### src/rtl/servo_pwm_array.sv
// Multi-channel 50 Hz servo PWM generator with per-frame slew limiting.
// Position and enable changes are applied only at frame boundaries, so pulses are never cut short or stretched.
module servo_pwm_array #(
    parameter int CHANNELS  = 2,
    parameter int VAL_W     = 10,
    parameter int CLK_HZ    = 100_000_000,
    parameter int FRAME_US  = 20000,
    parameter int MIN_US    = 1000,
    parameter int MAX_US    = 2000,
    parameter int SLEW_STEP = 0
) (
    input  logic                      clk,
    input  logic                      rst,
    input  logic [CHANNELS*VAL_W-1:0] val,
    input  logic [CHANNELS-1:0]       val_valid,
    input  logic                      enable,
    output logic [CHANNELS-1:0]       pwm,
    output logic                      frame_start
);

    localparam int TICKS  = CLK_HZ / 1_000_000;
    localparam int PS_W   = (TICKS > 1) ? $clog2(TICKS) : 1;
    localparam int US_W   = $clog2(FRAME_US);
    localparam int WU_W   = $clog2(MAX_US + 1);
    localparam int RANGE  = MAX_US - MIN_US;
    localparam int PROD_W = VAL_W + $clog2(RANGE + 1);

    localparam logic [VAL_W-1:0] CENTRE   = VAL_W'(1) << (VAL_W - 1);
    localparam logic [WU_W-1:0]  CENTRE_W = WU_W'(MIN_US + RANGE / 2);

    logic [PS_W-1:0]     r_presc;
    logic [US_W-1:0]     r_us_cnt;
    logic                r_first;
    logic                r_en_frame;
    logic [CHANNELS-1:0] r_pwm;
    logic                r_frame_start;

    logic                w_tick;
    logic                w_boundary;
    logic [PS_W-1:0]     w_presc_next;
    logic [US_W-1:0]     w_us_next;
    logic                w_en_next;
    logic [CHANNELS-1:0] w_pwm_next;

    // r_first forces a boundary on the first edge after reset so a frame starts immediately.
    assign w_tick       = (r_presc == PS_W'(TICKS - 1));
    assign w_boundary   = r_first || (w_tick && (r_us_cnt == US_W'(FRAME_US - 1)));
    assign w_presc_next = (w_boundary || w_tick) ? '0 : r_presc + 1'b1;
    assign w_us_next    = w_boundary ? '0 : (w_tick ? r_us_cnt + 1'b1 : r_us_cnt);
    assign w_en_next    = w_boundary ? enable : r_en_frame;

    always_ff @(posedge clk or negedge rst) begin
        if (!rst) begin
            r_presc       <= '0;
            r_us_cnt      <= '0;
            r_first       <= 1'b1;
            r_en_frame    <= 1'b0;
            r_pwm         <= '0;
            r_frame_start <= 1'b0;
        end else begin
            r_presc       <= w_presc_next;
            r_us_cnt      <= w_us_next;
            r_first       <= 1'b0;
            r_en_frame    <= w_en_next;
            r_pwm         <= w_pwm_next;
            r_frame_start <= w_boundary;
        end
    end

    genvar gi;
    generate
        for (gi = 0; gi < CHANNELS; gi++) begin : g_ch
            logic [VAL_W-1:0]  r_target;
            logic [VAL_W-1:0]  r_pos;
            logic [WU_W-1:0]   r_width_us;
            logic [VAL_W-1:0]  w_pos_next;
            logic [PROD_W-1:0] w_prod;
            logic [PROD_W-1:0] w_scaled;
            logic [WU_W-1:0]   w_width_next;

            if (SLEW_STEP == 0) begin : g_direct
                assign w_pos_next = r_target;
            end else begin : g_slew
                // Step toward the target, landing exactly on it once within one step.
                always_comb begin
                    w_pos_next = r_target;
                    if (r_target > r_pos) begin
                        if (32'(r_target - r_pos) > SLEW_STEP)
                            w_pos_next = r_pos + VAL_W'(SLEW_STEP);
                    end else if (32'(r_pos - r_target) > SLEW_STEP) begin
                        w_pos_next = r_pos - VAL_W'(SLEW_STEP);
                    end
                end
            end

            assign w_prod       = PROD_W'(w_pos_next) * PROD_W'(RANGE);
            assign w_scaled     = w_prod >> VAL_W;
            assign w_width_next = w_boundary ? WU_W'(MIN_US) + WU_W'(w_scaled) : r_width_us;
            assign w_pwm_next[gi] = w_en_next && (32'(w_us_next) < 32'(w_width_next));

            always_ff @(posedge clk or negedge rst) begin
                if (!rst) begin
                    r_target   <= CENTRE;
                    r_pos      <= CENTRE;
                    r_width_us <= CENTRE_W;
                end else begin
                    if (val_valid[gi])
                        r_target <= val[gi*VAL_W +: VAL_W];
                    if (w_boundary)
                        r_pos <= w_pos_next;
                    r_width_us <= w_width_next;
                end
            end
        end
    endgenerate

    assign pwm         = r_pwm;
    assign frame_start = r_frame_start;

endmodule

### config.mk
export PLATFORM = asap7
export DESIGN_NAME = servo_pwm_array
export DESIGN_NICKNAME = d
export VERILOG_FILES = /design/src/rtl/servo_pwm_array.sv
export SDC_FILE = /design/constraint.sdc
export NUM_CORES = 1
export LEC_CHECK = 0
export BUFFER_PORTS_ARGS = -buffer_cell BUFx2_ASAP7_75t_R
export CORE_ASPECT_RATIO = 2
export CORE_MARGIN = 1
export CORE_UTILIZATION = 50
export CORNER = BC
export DETAILED_ROUTE_END_ITERATION = 10
export PLACE_DENSITY_LB_ADDON = 0.12
export SLEW_MARGIN = 10
export SYNTH_ARGS = -nofsm -noshare
export SYNTH_HDL_FRONTEND = slang
export SYNTH_SLANG_ARGS = --single-unit
### constraint.sdc
# times in ps, capacitances in fF
create_clock -name clk -period 1429 [get_ports clk]
set_clock_uncertainty 5 [all_clocks]
set_input_delay 71.45 -clock clk [delete_from_list [all_inputs] [get_ports clk]]
set_output_delay 71.45 -clock clk [all_outputs]
set_load 5 [all_outputs]
## Word level (Yosys, flattened, before mapping)

Cells that the tools add are included.

| word-level totals | value |
|---|---|
| memory bits (read-only) | 0 |
| output and inout bits | 3 |
| register bits after elaboration | 69 |
| logic and storage cells | 31 |
| bits in latches | 0 |
| memory bits (writable) | 0 |
| memories kept | 0 |

| cells by class | value |
|---|---|
| multiplexer cells | 6 |
| reductions and logical operators | 5 |
| add/sub/neg operators | 4 |
| shift-type cells | 0 |
| equality and inequality tests | 2 |
| divide/modulo/power cells | 0 |
| multipliers | 2 |
| $lt $le $gt $ge | 2 |
| bitwise logic cells | 0 |

Operator list:

| operator | number |
|---|---|
| multiplier 10 x 7 -> 17 bit, second input constant | 2 |
| less-than comparator 15 x 11 -> 1 bit | 2 |
| two-way mux 15 bit | 2 |
| adder 10 x 10 -> 11 bit, first input constant | 2 |
| two-way mux 11 bit | 2 |
| adder 15 x 1 -> 15 bit, second input constant | 1 |
| equality test 15 bit, second input constant | 1 |
| adder 7 x 1 -> 7 bit, second input constant | 1 |
| equality test 7 bit, second input constant | 1 |
| two-way mux 7 bit | 1 |
| logical AND 1 bit | 3 |
| logical OR 1 bit | 2 |
| two-way mux 1 bit | 1 |

## Logic depth before layout (Yosys ltp)

Gate-level depths: netlist of the first run.

| depth | value |
|---|---|
| word-level depth | 6 |
| mapped depth | 25 |
| mapped depth without buffers | 23 |

## Least setup slack after synthesis of the first run

Ideal clock, no wire load.

| path | value |
|---|---|
| path type | reg2reg |
| from | register g_ch[1].r_target[1] |
| to | register r_pwm[1] (netlist: pwm[1]) |
| path buffers | 1 |
| library setup time | 14.6 ps |
| data arrival time | 561.6 ps |
| slack | 847.7 ps |
| stages on the path, launching flop included | 22 |
| period minus slack after synthesis | 581.3 ps |
| cell sequence | DFFASRHQNx1 > BUFx2 > INVx1 > FAx1 > INVx1 > FAx1 > FAx1 > FAx1 > INVx1 > FAx1 > MAJx2 > MAJx2 > MAJx2 > OA21x2 > XNOR2x2 > OA211x2 > NAND2x1 > NOR2x1 > XNOR2x2 > AO21x1 > OR2x2 > OA21x2 |

| between the ends | value |
|---|---|
| cells in the longest elaborated chain, start to end | 5 |

Ends and longest elaborated chain:

| element | line | RTL |
|---|---|---|
| from (decl) | 73 | `logic [VAL_W-1:0] r_target;` |
| from (signal assigned) | 108 | `r_target <= val[gi*VAL_W +: VAL_W];` |
| multiplier 10 x 7 -> 17 bit | 96 | `assign w_prod = PROD_W'(w_pos_next) * PROD_W'(RANGE);` |
| adder 10 x 10 -> 11 bit | 98 | `assign w_width_next = w_boundary ? WU_W'(MIN_US) + WU_W'(w_scaled) : r_width_us;` |
| two-way mux 11 bit | 98 |  |
| less-than comparator 15 x 11 -> 1 bit | 99 | `assign w_pwm_next[gi] = w_en_next && (32'(w_us_next) < 32'(w_width_next));` |
| logical AND 1 bit | 99 |  |
| named net w_pwm_next[1] | 43 | `logic [CHANNELS-1:0] w_pwm_next;` |
| to (signal assigned) | 65 | `r_pwm <= w_pwm_next;` |
| to (decl) | 35 | `logic [CHANNELS-1:0] r_pwm;` |

The timed path passes the listed nets, and every way through them passes these cells.
A chain may end at the register's enable or synchronous reset.

## Final worst setup path of the first run

| path | value |
|---|---|
| from | register g_ch[1].r_target[3] |
| to | register r_pwm[1] (netlist: pwm[1]) |

Same word-level chain as after synthesis.

==> results of run 1 <==
-- layout make-up --
cell class | instances | area [sq um]
flip-flops and latches | 69 | 26.2
clock inverters | 4 | 0.350
repair buffers | 28 | 2.06
well taps | 148 | 4.32
inverters | 105 | 4.69
multi-input cells | 575 | 68.6
clock buffers | 12 | 1.40
fillers | 1096 | 91.1
tie cells | 70 | 3.06
-- state kept, by name, summed over array words and instances, names as in the netlist --
name and cells:
g_ch.r_target 20, r_first 1, frame_start 1, r_en_frame 1, pwm 2, r_presc 7, r_us_cnt 15, g_ch.r_width_us 22
-- synth_stat cells, types with 5 or more instances --
master | instances | area [sq um]
MAJx2 | 18 | 2.36
AND4x1 | 6 | 0.612
XOR2x2 | 45 | 7.22
FAx1 | 47 | 9.59
OAI21x1 | 15 | 1.75
BUFx2 | 30 | 2.19
DFFASRHQNx1 | 69 | 26.2
NOR2x1 | 38 | 3.32
AND2x2 | 45 | 3.94
OR3x1 | 30 | 2.62
XNOR2x2 | 41 | 6.58
AO21x1 | 60 | 5.25
INVx1 | 99 | 4.33
AOI21x1 | 13 | 1.52
OR4x1 | 14 | 1.43
OA211x2 | 18 | 2.10
NAND2x1 | 39 | 3.41
AND3x1 | 28 | 2.45
AO32x1 | 14 | 1.63
AO221x1 | 5 | 0.729
OA21x2 | 28 | 2.86
OR2x2 | 29 | 2.54
INVx2 | 5 | 0.292
-- power by group through the flow --
stage	logic [mW]	clock network, mW	registers (mW)
3_5_place_dp	0.817	0	0.104
6_report	0.815	0.0549	0.102
5_1_grt	0.849	0.0583	0.103
3_3_place_gp	0.807	0	0.103
2_1_floorplan	0.773	0	0.0958
4_1_cts	0.818	0.0558	0.102
-- kinds of logic after synthesis --
kind of cell,Yosys count,share of synthesized area [%]
AOI/OAI and AO/OA,181,20.2
xor gates and xnor gates,87,13.6
DFF,69,25.5
other,2,0.0853
adders and majority gates,65,11.7
buffers and inverters,143,7.59
and+or+nand+nor,242,21.4
-- worst reg2reg max path: stages, from the launching register on --
cell and delay [ps]:
DFFASRHQNx1 78, INVx1 51, FAx1 46, INVx1 17, FAx1 46, FAx1 50, FAx1 67, INVx1 23
FAx1 25, MAJx2 25, MAJx2 22, MAJx2 20, OA21x2 18, XNOR2x2 21, OA211x2 30, NAND2x1 12
NOR2x1 18, XNOR2x2 25, AO21x1 13, OR2x2 14, OA21x2 14
-- path summary, 6_finish.rpt --
kind,depth (start not counted),start,slack (ps),endpoint
worst max-delay path,20,g_ch[1].r_target[3],773,pwm[1]
worst min-delay path,2,val[4],28,g_ch[0].r_target[4]
worst max register to register,20,g_ch[1].r_target[3],773,pwm[1]
worst min register to register,1,g_ch[1].r_width_us[0],34,g_ch[1].r_width_us[0]
max in group asynchronous,2,rst,1279,g_ch[1].r_width_us[10]
min in group asynchronous,1,rst,28,r_presc[1]
-- layer usage --
layer  track usage (%)  up-vias  part of all wire [%]
M1                   -     2605                     -
M4                1.60       28                   4.4
M6                   0        0                     0
M2                14.3     3885                    31
M3                20.5      200                    63
M7                   0        -                     0
M5                1.82        2                   1.5
==> results.json, run 1 <==
{
  "final_util_pct": 54.8,
  "yosysWarnings": 1,
  "core-area_sq_um": 202,
  "outcome": "finished clean",
  "setup_viol": 0,
  "path_class": "flip-flop to flip-flop",
  "critPathMaxStageDelay_ps": 78,
  "viasPerCell": 6.65,
  "final_cell_mix": "99 x INVx1, 69 x DFFASRHQNx1, 69 x TIEHIx1, 60 x AO21x1, 47 x FAx1",
  "wl_mm": 1.76,
  "ir_drop_v": 0.00282,
  "rsz0062_at_grt": "false",
  "period_share_pct": 45.9,
  "fp.dieH_microns": 22.3,
  "placedCellCount": 995,
  "ys.flop_type": "DFFASRHQNx1",
  "pin_count": 28,
  "power.share.clock_pct": 5.7,
  "mostFrequentLayoutCell": "INVx1",
  "maxSlewViolCount": 0,
  "crit_chain": "INVx1 > FAx1 > INVx1 > FAx1 > FAx1 > FAx1 > INVx1 > FAx1 > MAJx2 > MAJx2 > MAJx2 > OA21x2 > XNOR2x2 > OA211x2 > NAND2x1 > NOR2x1 > XNOR2x2 > AO21x1 > OR2x2 > OA21x2",
  "fin_crit_ps": 656,
  "pre_cts_slack_ps": 776,
  "gp_congestion": 0.535,
  "wl_m3_mm": 1.11,
  "final_nets": 930,
  "synth_cells": 789,
  "drtIter0Drc": 143,
  "hold_viol": 0,
  "fin_setup_tns_ps": 0,
  "clk_latency_ps": 49,
  "clock_path_buffers": 2,
  "seqPwrFrac_pct": 10.5,
  "internal_power_uw": 546,
  "cts_tree": "built",
  "grt_start_max_net_pins": 52,
  "cts_max_level": 3,
  "port_buffers": 27,
  "design_area_sq_um": 111,
  "hold_buffers": 0,
  "die_width_microns": 12.1,
  "worst_slew_pin_slew_ps": 160,
  "grt_remaining_overflow": 0,
  "synthArstFlopShare_pct": 100,
  "drtAntennaViolNets": 0,
  "clock-root-buffer": "BUFx4",
  "drc_errors": 0,
  "rows": 74,
  "grt_pass1_wl_mm": 2.93,
  "crit_fanout": 15,
  "timing.fmax_mhz": 1520,
  "placed_cell_area_sq_um": 109,
  "grtUsageTotal_pct": 8.04,
  "wl_per_cell_microns": 1.74,
  "yosysSeqAreaShare_pct": 25.5,
  "first_pass_iters": 3,
  "p_total_uw": 972,
  "critPathLaunchType": "flip-flop",
  "p_leak_nw": 64.5,
  "fin_ws_ps": 773,
  "slowest_stage": "DFFASRHQNx1",
  "cts_resized": 0,
  "synth_cell_types": 46,
  "switchingPower_uw": 426,
  "worstPathArrival_ps": 685,
  "synthToLayoutAreaGrowth_pct": 7.80,
  "cts_buffers": 9,
  "syn_area_per_cell_sq_um": 0.130,
  "drive_above_1_share_pct": 34.1,
  "stdcell_count": 1011,
  "grt_pass1_vias": 6504,
  "diodes": 0,
  "drv_cap": 0,
  "cts.sinks": 69,
  "critPathBufInv": 3,
  "synth-seq-cells": 69,
  "required_ps": 1458,
  "crit_path_frequent_cell": "FAx1",
  "vias": 6720,
  "crit_family": "adder cells",
  "postCtsSetupBuffers": 0,
  "p_comb_share_pct": 83.8,
  "swShare_pct": 43.9,
  "syn_area_sq_um": 103,
  "slew-limit-headroom_pct": 50.1,
  "path_clk_slew_ps": 18,
  "start_util_pct": 50.9,
  "wl_m2_microns": 544,
  "hpwlAfterDp_mm": 1.42,
  "end_kind": "flip-flop",
  "die-area_sq_um": 270,
  "powerDensity_nw_per_um2": 8790,
  "hold_ws_ps": 27.9,
  "m4WireLength_microns": 78,
  "hold_class": "input port to flip-flop"
}
Power figures use the tool's default switching activity.
==> inputs of run 2 (changes only) <==
- clock period: 1429 -> 540 ps (I/O delays scaled with it)
==> results.json, run 2 (same netlist as run 1, synthesis figures left out) <==
{
  "p_leak_nw": 70.2,
  "drtIter0Drc": 135,
  "n_fill_cell": 1119,
  "violations": "negative setup slack",
  "diodes": 0,
  "largestRegisters": "g_ch.r_width_us: 22 flops, g_ch.r_target: 20 flops, r_us_cnt: 15 flops",
  "critPathMaxStageDelay_ps": 67,
  "largest-register": "g_ch.r_width_us",
  "largest_register_ffs": 22,
  "cts_tree": "built",
  "drv_cap": 0,
  "period_share_pct": 103,
  "synthToLayoutAreaGrowth_pct": 15.1,
  "fin_setup_tns_ps": -23.3,
  "drc_errors": 0,
  "core-area_sq_um": 202,
  "drive_above_1_share_pct": 40.6,
  "grt_pass1_vias": 7052,
  "cts_max_level": 3,
  "grt_pass1_wl_mm": 3.16,
  "powerDensity_nw_per_um2": 22700,
  "slew-limit-headroom_pct": 45.3,
  "ir_drop_v": 0.00823,
  "end_kind": "flip-flop",
  "wl_per_cell_microns": 1.69,
  "placed_cell_area_sq_um": 113,
  "wl_m2_microns": 567,
  "start_util_pct": 50.9,
  "fp.dieH_microns": 22.3,
  "final_cell_mix": "95 x INVx1, 69 x DFFASRHQNx1, 69 x TIEHIx1, 63 x BUFx2, 60 x AO21x1",
  "worst_slew_pin_slew_ps": 175,
  "slowest_stage": "FAx1",
  "die-area_sq_um": 270,
  "clock_path_buffers": 2,
  "cts_buffers": 9,
  "first_pass_iters": 4,
  "crit_path_frequent_cell": "FAx1",
  "required_ps": 570,
  "cts.sinks": 69,
  "fin_crit_ps": 555,
  "design_area_sq_um": 118,
  "grtUsageTotal_pct": 8.76,
  "wl_m3_mm": 1.19,
  "hpwlAfterDp_mm": 1.49,
  "rows": 74,
  "grt_remaining_overflow": 0,
  "placedCellCount": 1036,
  "worstPathArrival_ps": 585,
  "stdcell_count": 1099,
  "path_class": "flip-flop to flip-flop",
  "hold_ws_ps": 5.39,
  "grt_start_max_net_pins": 51,
  "hold_viol": 0,
  "fin_ws_ps": -15.4,
  "p_total_mw": 2.68,
  "outcome": "finished, violations left",
  "m4WireLength_microns": 71,
  "critPathLaunchType": "flip-flop",
  "final_nets": 1018,
  "crit_chain": "INVx2 > BUFx6f > FAx1 > FAx1 > INVx1 > FAx1 > INVx1 > FAx1 > XNOR2x2 > AND3x1 > OA31x2 > NOR2x1 > XNOR2x2 > XNOR2x2 > AO21x1 > OA211x2 > AO21x1 > AOI21x1 > OA21x2",
  "vias": 6997,
  "hold_class": "input port to asynchronous set/reset pin",
  "clk_latency_ps": 49,
  "port_buffers": 27,
  "viasPerCell": 6.37,
  "mostFrequentLayoutCell": "INVx1",
  "maxSlewViolCount": 0,
  "die_width_microns": 12.1,
  "pin_count": 28,
  "setup_viol": 2,
  "gp_congestion": 0.527,
  "drtAntennaViolNets": 0,
  "clock-root-buffer": "BUFx4",
  "wl_mm": 1.86,
  "timing.fmax_mhz": 1800,
  "path_clk_slew_ps": 19,
  "rsz0062_at_grt": "true",
  "crit_fanout": 6
}
[run 2: path summary, 6_finish.rpt]
kind	start	endpoint	slack, ps	depth (start not counted)
min in group clk	val_valid[0]	g_ch[0].r_target[8]	5	2
hold / removal	rst	r_presc[3]	5	2
setup / recovery	g_ch[1].r_target[3]	pwm[1]	-15	19
setup reg to reg	g_ch[1].r_target[3]	pwm[1]	-15	19
max in group asynchronous	rst	g_ch[1].r_target[9]	414	3
hold reg to reg	g_ch[1].r_width_us[0]	g_ch[1].r_width_us[0]	35	1
[run 2: where the power goes]
group / switching, mW / total (mW) / internal (mW)
logic: 1.05 / 2.30 / 1.25
registers: 0.0334 / 0.254 / 0.221
clock network: 0.0774 / 0.133 / 0.0560
total: 1.16 / 2.68 / 1.53
[run 2: per-stage QoR]
stage	utilization (%)	setup WS, ps
global placement	55.9	-35.4
floorplan	-	-26.9
global route	58.5	-36.7
CTS	58.3	-19.7
finish	58.5	-15.4
detailed placement	55.9	-44.5
[run 2: repair_timing]
item                       4_1_cts  5_1_grt
setup endpoints to repair        9        7
hold endpoints to repair        23        0
pin swaps                        6        7
setup buffers                    7        5
resized for setup                1        1
hold buffers                    35        0
cloned                           0        0
[run 2: layout make-up]
class | instances | area (sq um) | area share [%]
multi-input cells | 575 | 68.6 | 58.1
flip-flops and latches | 69 | 26.2 | 22.1
repair buffers | 116 | 9.65 | 8.17
inverters | 105 | 4.77 | 4.04
well taps | 148 | 4.32 | 3.65
tie cells | 70 | 3.06 | 2.59
clock buffers | 11 | 1.17 | 0.987
clock inverters | 5 | 0.423 | 0.358
[run 2: per-layer routing]
metal	GRT usage, %	share of wire (%)	vias to the layer above
M7	0	0	-
M6	0	0	0
M5	2.04	1.7	0
M4	1.88	3.8	22
M3	22.3	64	171
M2	15.4	31	4022
M1	-	-	2782
[run 2: critical path: cells and delay by family (launching register included)]
kind,cells,cell delay [ps]
simple gates,2,33
flops,1,50
buf+inv,4,61
xor+xnor,3,92
fa+ha+maj,4,189
compound gates,6,107
==> inputs of run 3 (changes only) <==
- RECOVER_POWER: default -> 100
==> results.json, run 3 (same netlist as run 1, synthesis figures left out) <==
{
  "fin_setup_tns_ps": -25.9,
  "largest_register_ffs": 22,
  "m4WireLength_microns": 70,
  "seqPwrFrac_pct": 9.5,
  "critPathBufInv": 4,
  "grt_busiest_layer": "M3",
  "wl_m3_mm": 1.19,
  "setup_viol": 3,
  "crit_path_frequent_cell": "FAx1",
  "viasPerCell": 6.35,
  "final_nets": 1018,
  "critPathMaxStageDelay_ps": 67,
  "grt_pass1_vias": 7052,
  "grt_start_max_net_pins": 51,
  "slew-limit-headroom_pct": 47.3,
  "largest-register": "g_ch.r_width_us",
  "grtUsageTotal_pct": 8.76,
  "port_buffers": 27,
  "grtUsagem4_pct": 1.88,
  "p_comb_share_pct": 85.5,
  "power.share.clock_pct": 5.0,
  "rsz0062_at_grt": "true",
  "start_util_pct": 50.9,
  "fp.dieH_microns": 22.3,
  "crit_fanout": 6,
  "drv_cap": 0,
  "fin_ws_ps": -14.8,
  "drtIter0Drc": 145,
  "vias": 6978,
  "wl_m2_microns": 565,
  "cts_tree": "built",
  "clock-root-buffer": "BUFx4",
  "wl_mm": 1.86,
  "wl_per_cell_microns": 1.69,
  "rows": 74,
  "pin_count": 28,
  "cts_max_level": 3,
  "diodes": 0,
  "worstPathArrival_ps": 585,
  "powerDensity_nw_per_um2": 22700,
  "grt_pass1_wl_mm": 3.16,
  "hold_class": "input port to flip-flop",
  "final_cell_mix": "96 x INVx1, 73 x BUFx2, 69 x DFFASRHQNx1, 69 x TIEHIx1, 60 x AO21x1",
  "core-area_sq_um": 202,
  "pre_cts_slack_ps": -44.5,
  "use_m3_pct": 22.3,
  "die_width_microns": 12.1,
  "worst_slew_pin_slew_ps": 169,
  "violations": "negative setup slack",
  "path_clk_slew_ps": 19,
  "period_share_pct": 103,
  "switchingPower_mw": 1.16,
  "first_pass_iters": 4,
  "synthToLayoutAreaGrowth_pct": 14.9,
  "maxSlewViolCount": 0,
  "fin_crit_ps": 555,
  "clock_path_buffers": 2,
  "n_fill_cell": 1125,
  "ir_drop_v": 0.00823,
  "swShare_pct": 43.1,
  "slowest_stage": "FAx1",
  "critPathLaunchType": "flip-flop",
  "placedCellCount": 1036,
  "hpwlAfterDp_mm": 1.49,
  "required_ps": 570,
  "drtAntennaViolNets": 0,
  "internal_power_mw": 1.53,
  "largestRegisters": "g_ch.r_width_us: 22 flops, g_ch.r_target: 20 flops, r_us_cnt: 15 flops",
  "gp_congestion": 0.527,
  "crit_chain": "INVx2 > BUFx6f > FAx1 > FAx1 > INVx1 > FAx1 > INVx1 > FAx1 > XNOR2x2 > AND3x1 > OA31x2 > NOR2x1 > XNOR2x2 > XNOR2x2 > AO21x1 > OA211x2 > AO21x1 > AOI21x1 > OA21x2",
  "timing.fmax_mhz": 1800,
  "drc_errors": 0,
  "crit_family": "adder cells",
  "end_kind": "flip-flop",
  "p_leak_nw": 69.9,
  "cts_buffers": 9,
  "stdcell_count": 1099,
  "path_class": "flip-flop to flip-flop",
  "design_area_sq_um": 118,
  "hold_viol": 0,
  "grt_remaining_overflow": 0,
  "cts.sinks": 69,
  "placed_cell_area_sq_um": 113,
  "mostFrequentLayoutCell": "INVx1",
  "die-area_sq_um": 270,
  "outcome": "finished, violations left",
  "grt.m2_usage_pct": 15.4,
  "clk_latency_ps": 49,
  "drive_above_1_share_pct": 40.5
}
==> run 3: worst paths after layout <==
kind	startpoint	end	slack, ps	depth (start not counted)
hold reg to reg	g_ch[1].r_width_us[0]	g_ch[1].r_width_us[0]	35	1
setup / recovery	g_ch[1].r_target[3]	pwm[1]	-15	19
setup reg to reg	g_ch[1].r_target[3]	pwm[1]	-15	19
min in group asynchronous	rst	r_presc[3]	8	2
max in group asynchronous	rst	g_ch[1].r_target[9]	395	3
hold / removal	val_valid[0]	g_ch[0].r_target[8]	6	2
==> run 3: layer usage <==
layer	share of wire, %	vias up
M1	-	2782
M2	30	4001
M3	64	169
M4	3.8	26
M5	1.7	0
M6	0	0
M7	0	-
==> run 3: power by group through the flow <==
stage	registers, mW	clock network (mW)	logic, mW
floorplan	0.254	0	2.05
global placement	0.258	0	2.23
detailed placement	0.259	0	2.27
CTS	0.255	0.136	2.29
global route	0.257	0.143	2.40
finish	0.254	0.134	2.29
==> run 3: final cells by class <==
cell class / count / area, sq um / area share [%]
clock buffers: 11 / 1.17 / 0.989
clock inverters: 5 / 0.423 / 0.359
inverters: 105 / 4.75 / 4.03
multi-input cells: 575 / 68.6 / 58.2
flip-flops and latches: 69 / 26.2 / 22.2
well taps: 148 / 4.32 / 3.66
tie cells: 70 / 3.06 / 2.60
repair buffers: 116 / 9.45 / 8.01
==> run 3: what timing repair did <==
item                       4_1_cts  5_1_grt
gates resized for setup          1        1
setup endpoints to repair        9        7
hold endpoints to repair        23        0
hold buffers                    35        0
pin swaps                        6        7
setup buffers                    7        5
==> run 3: stage by stage <==
step                      hold WS, ps  total power [mW]  util [%]
final                            5.54              2.68      58.4
after global routing             2.61              2.80      58.4
after CTS                        1.62              2.68      58.3
after detailed placement         34.9              2.52      55.9
after global placement           33.8              2.49      55.9
after floorplan                 -3.79              2.30         -
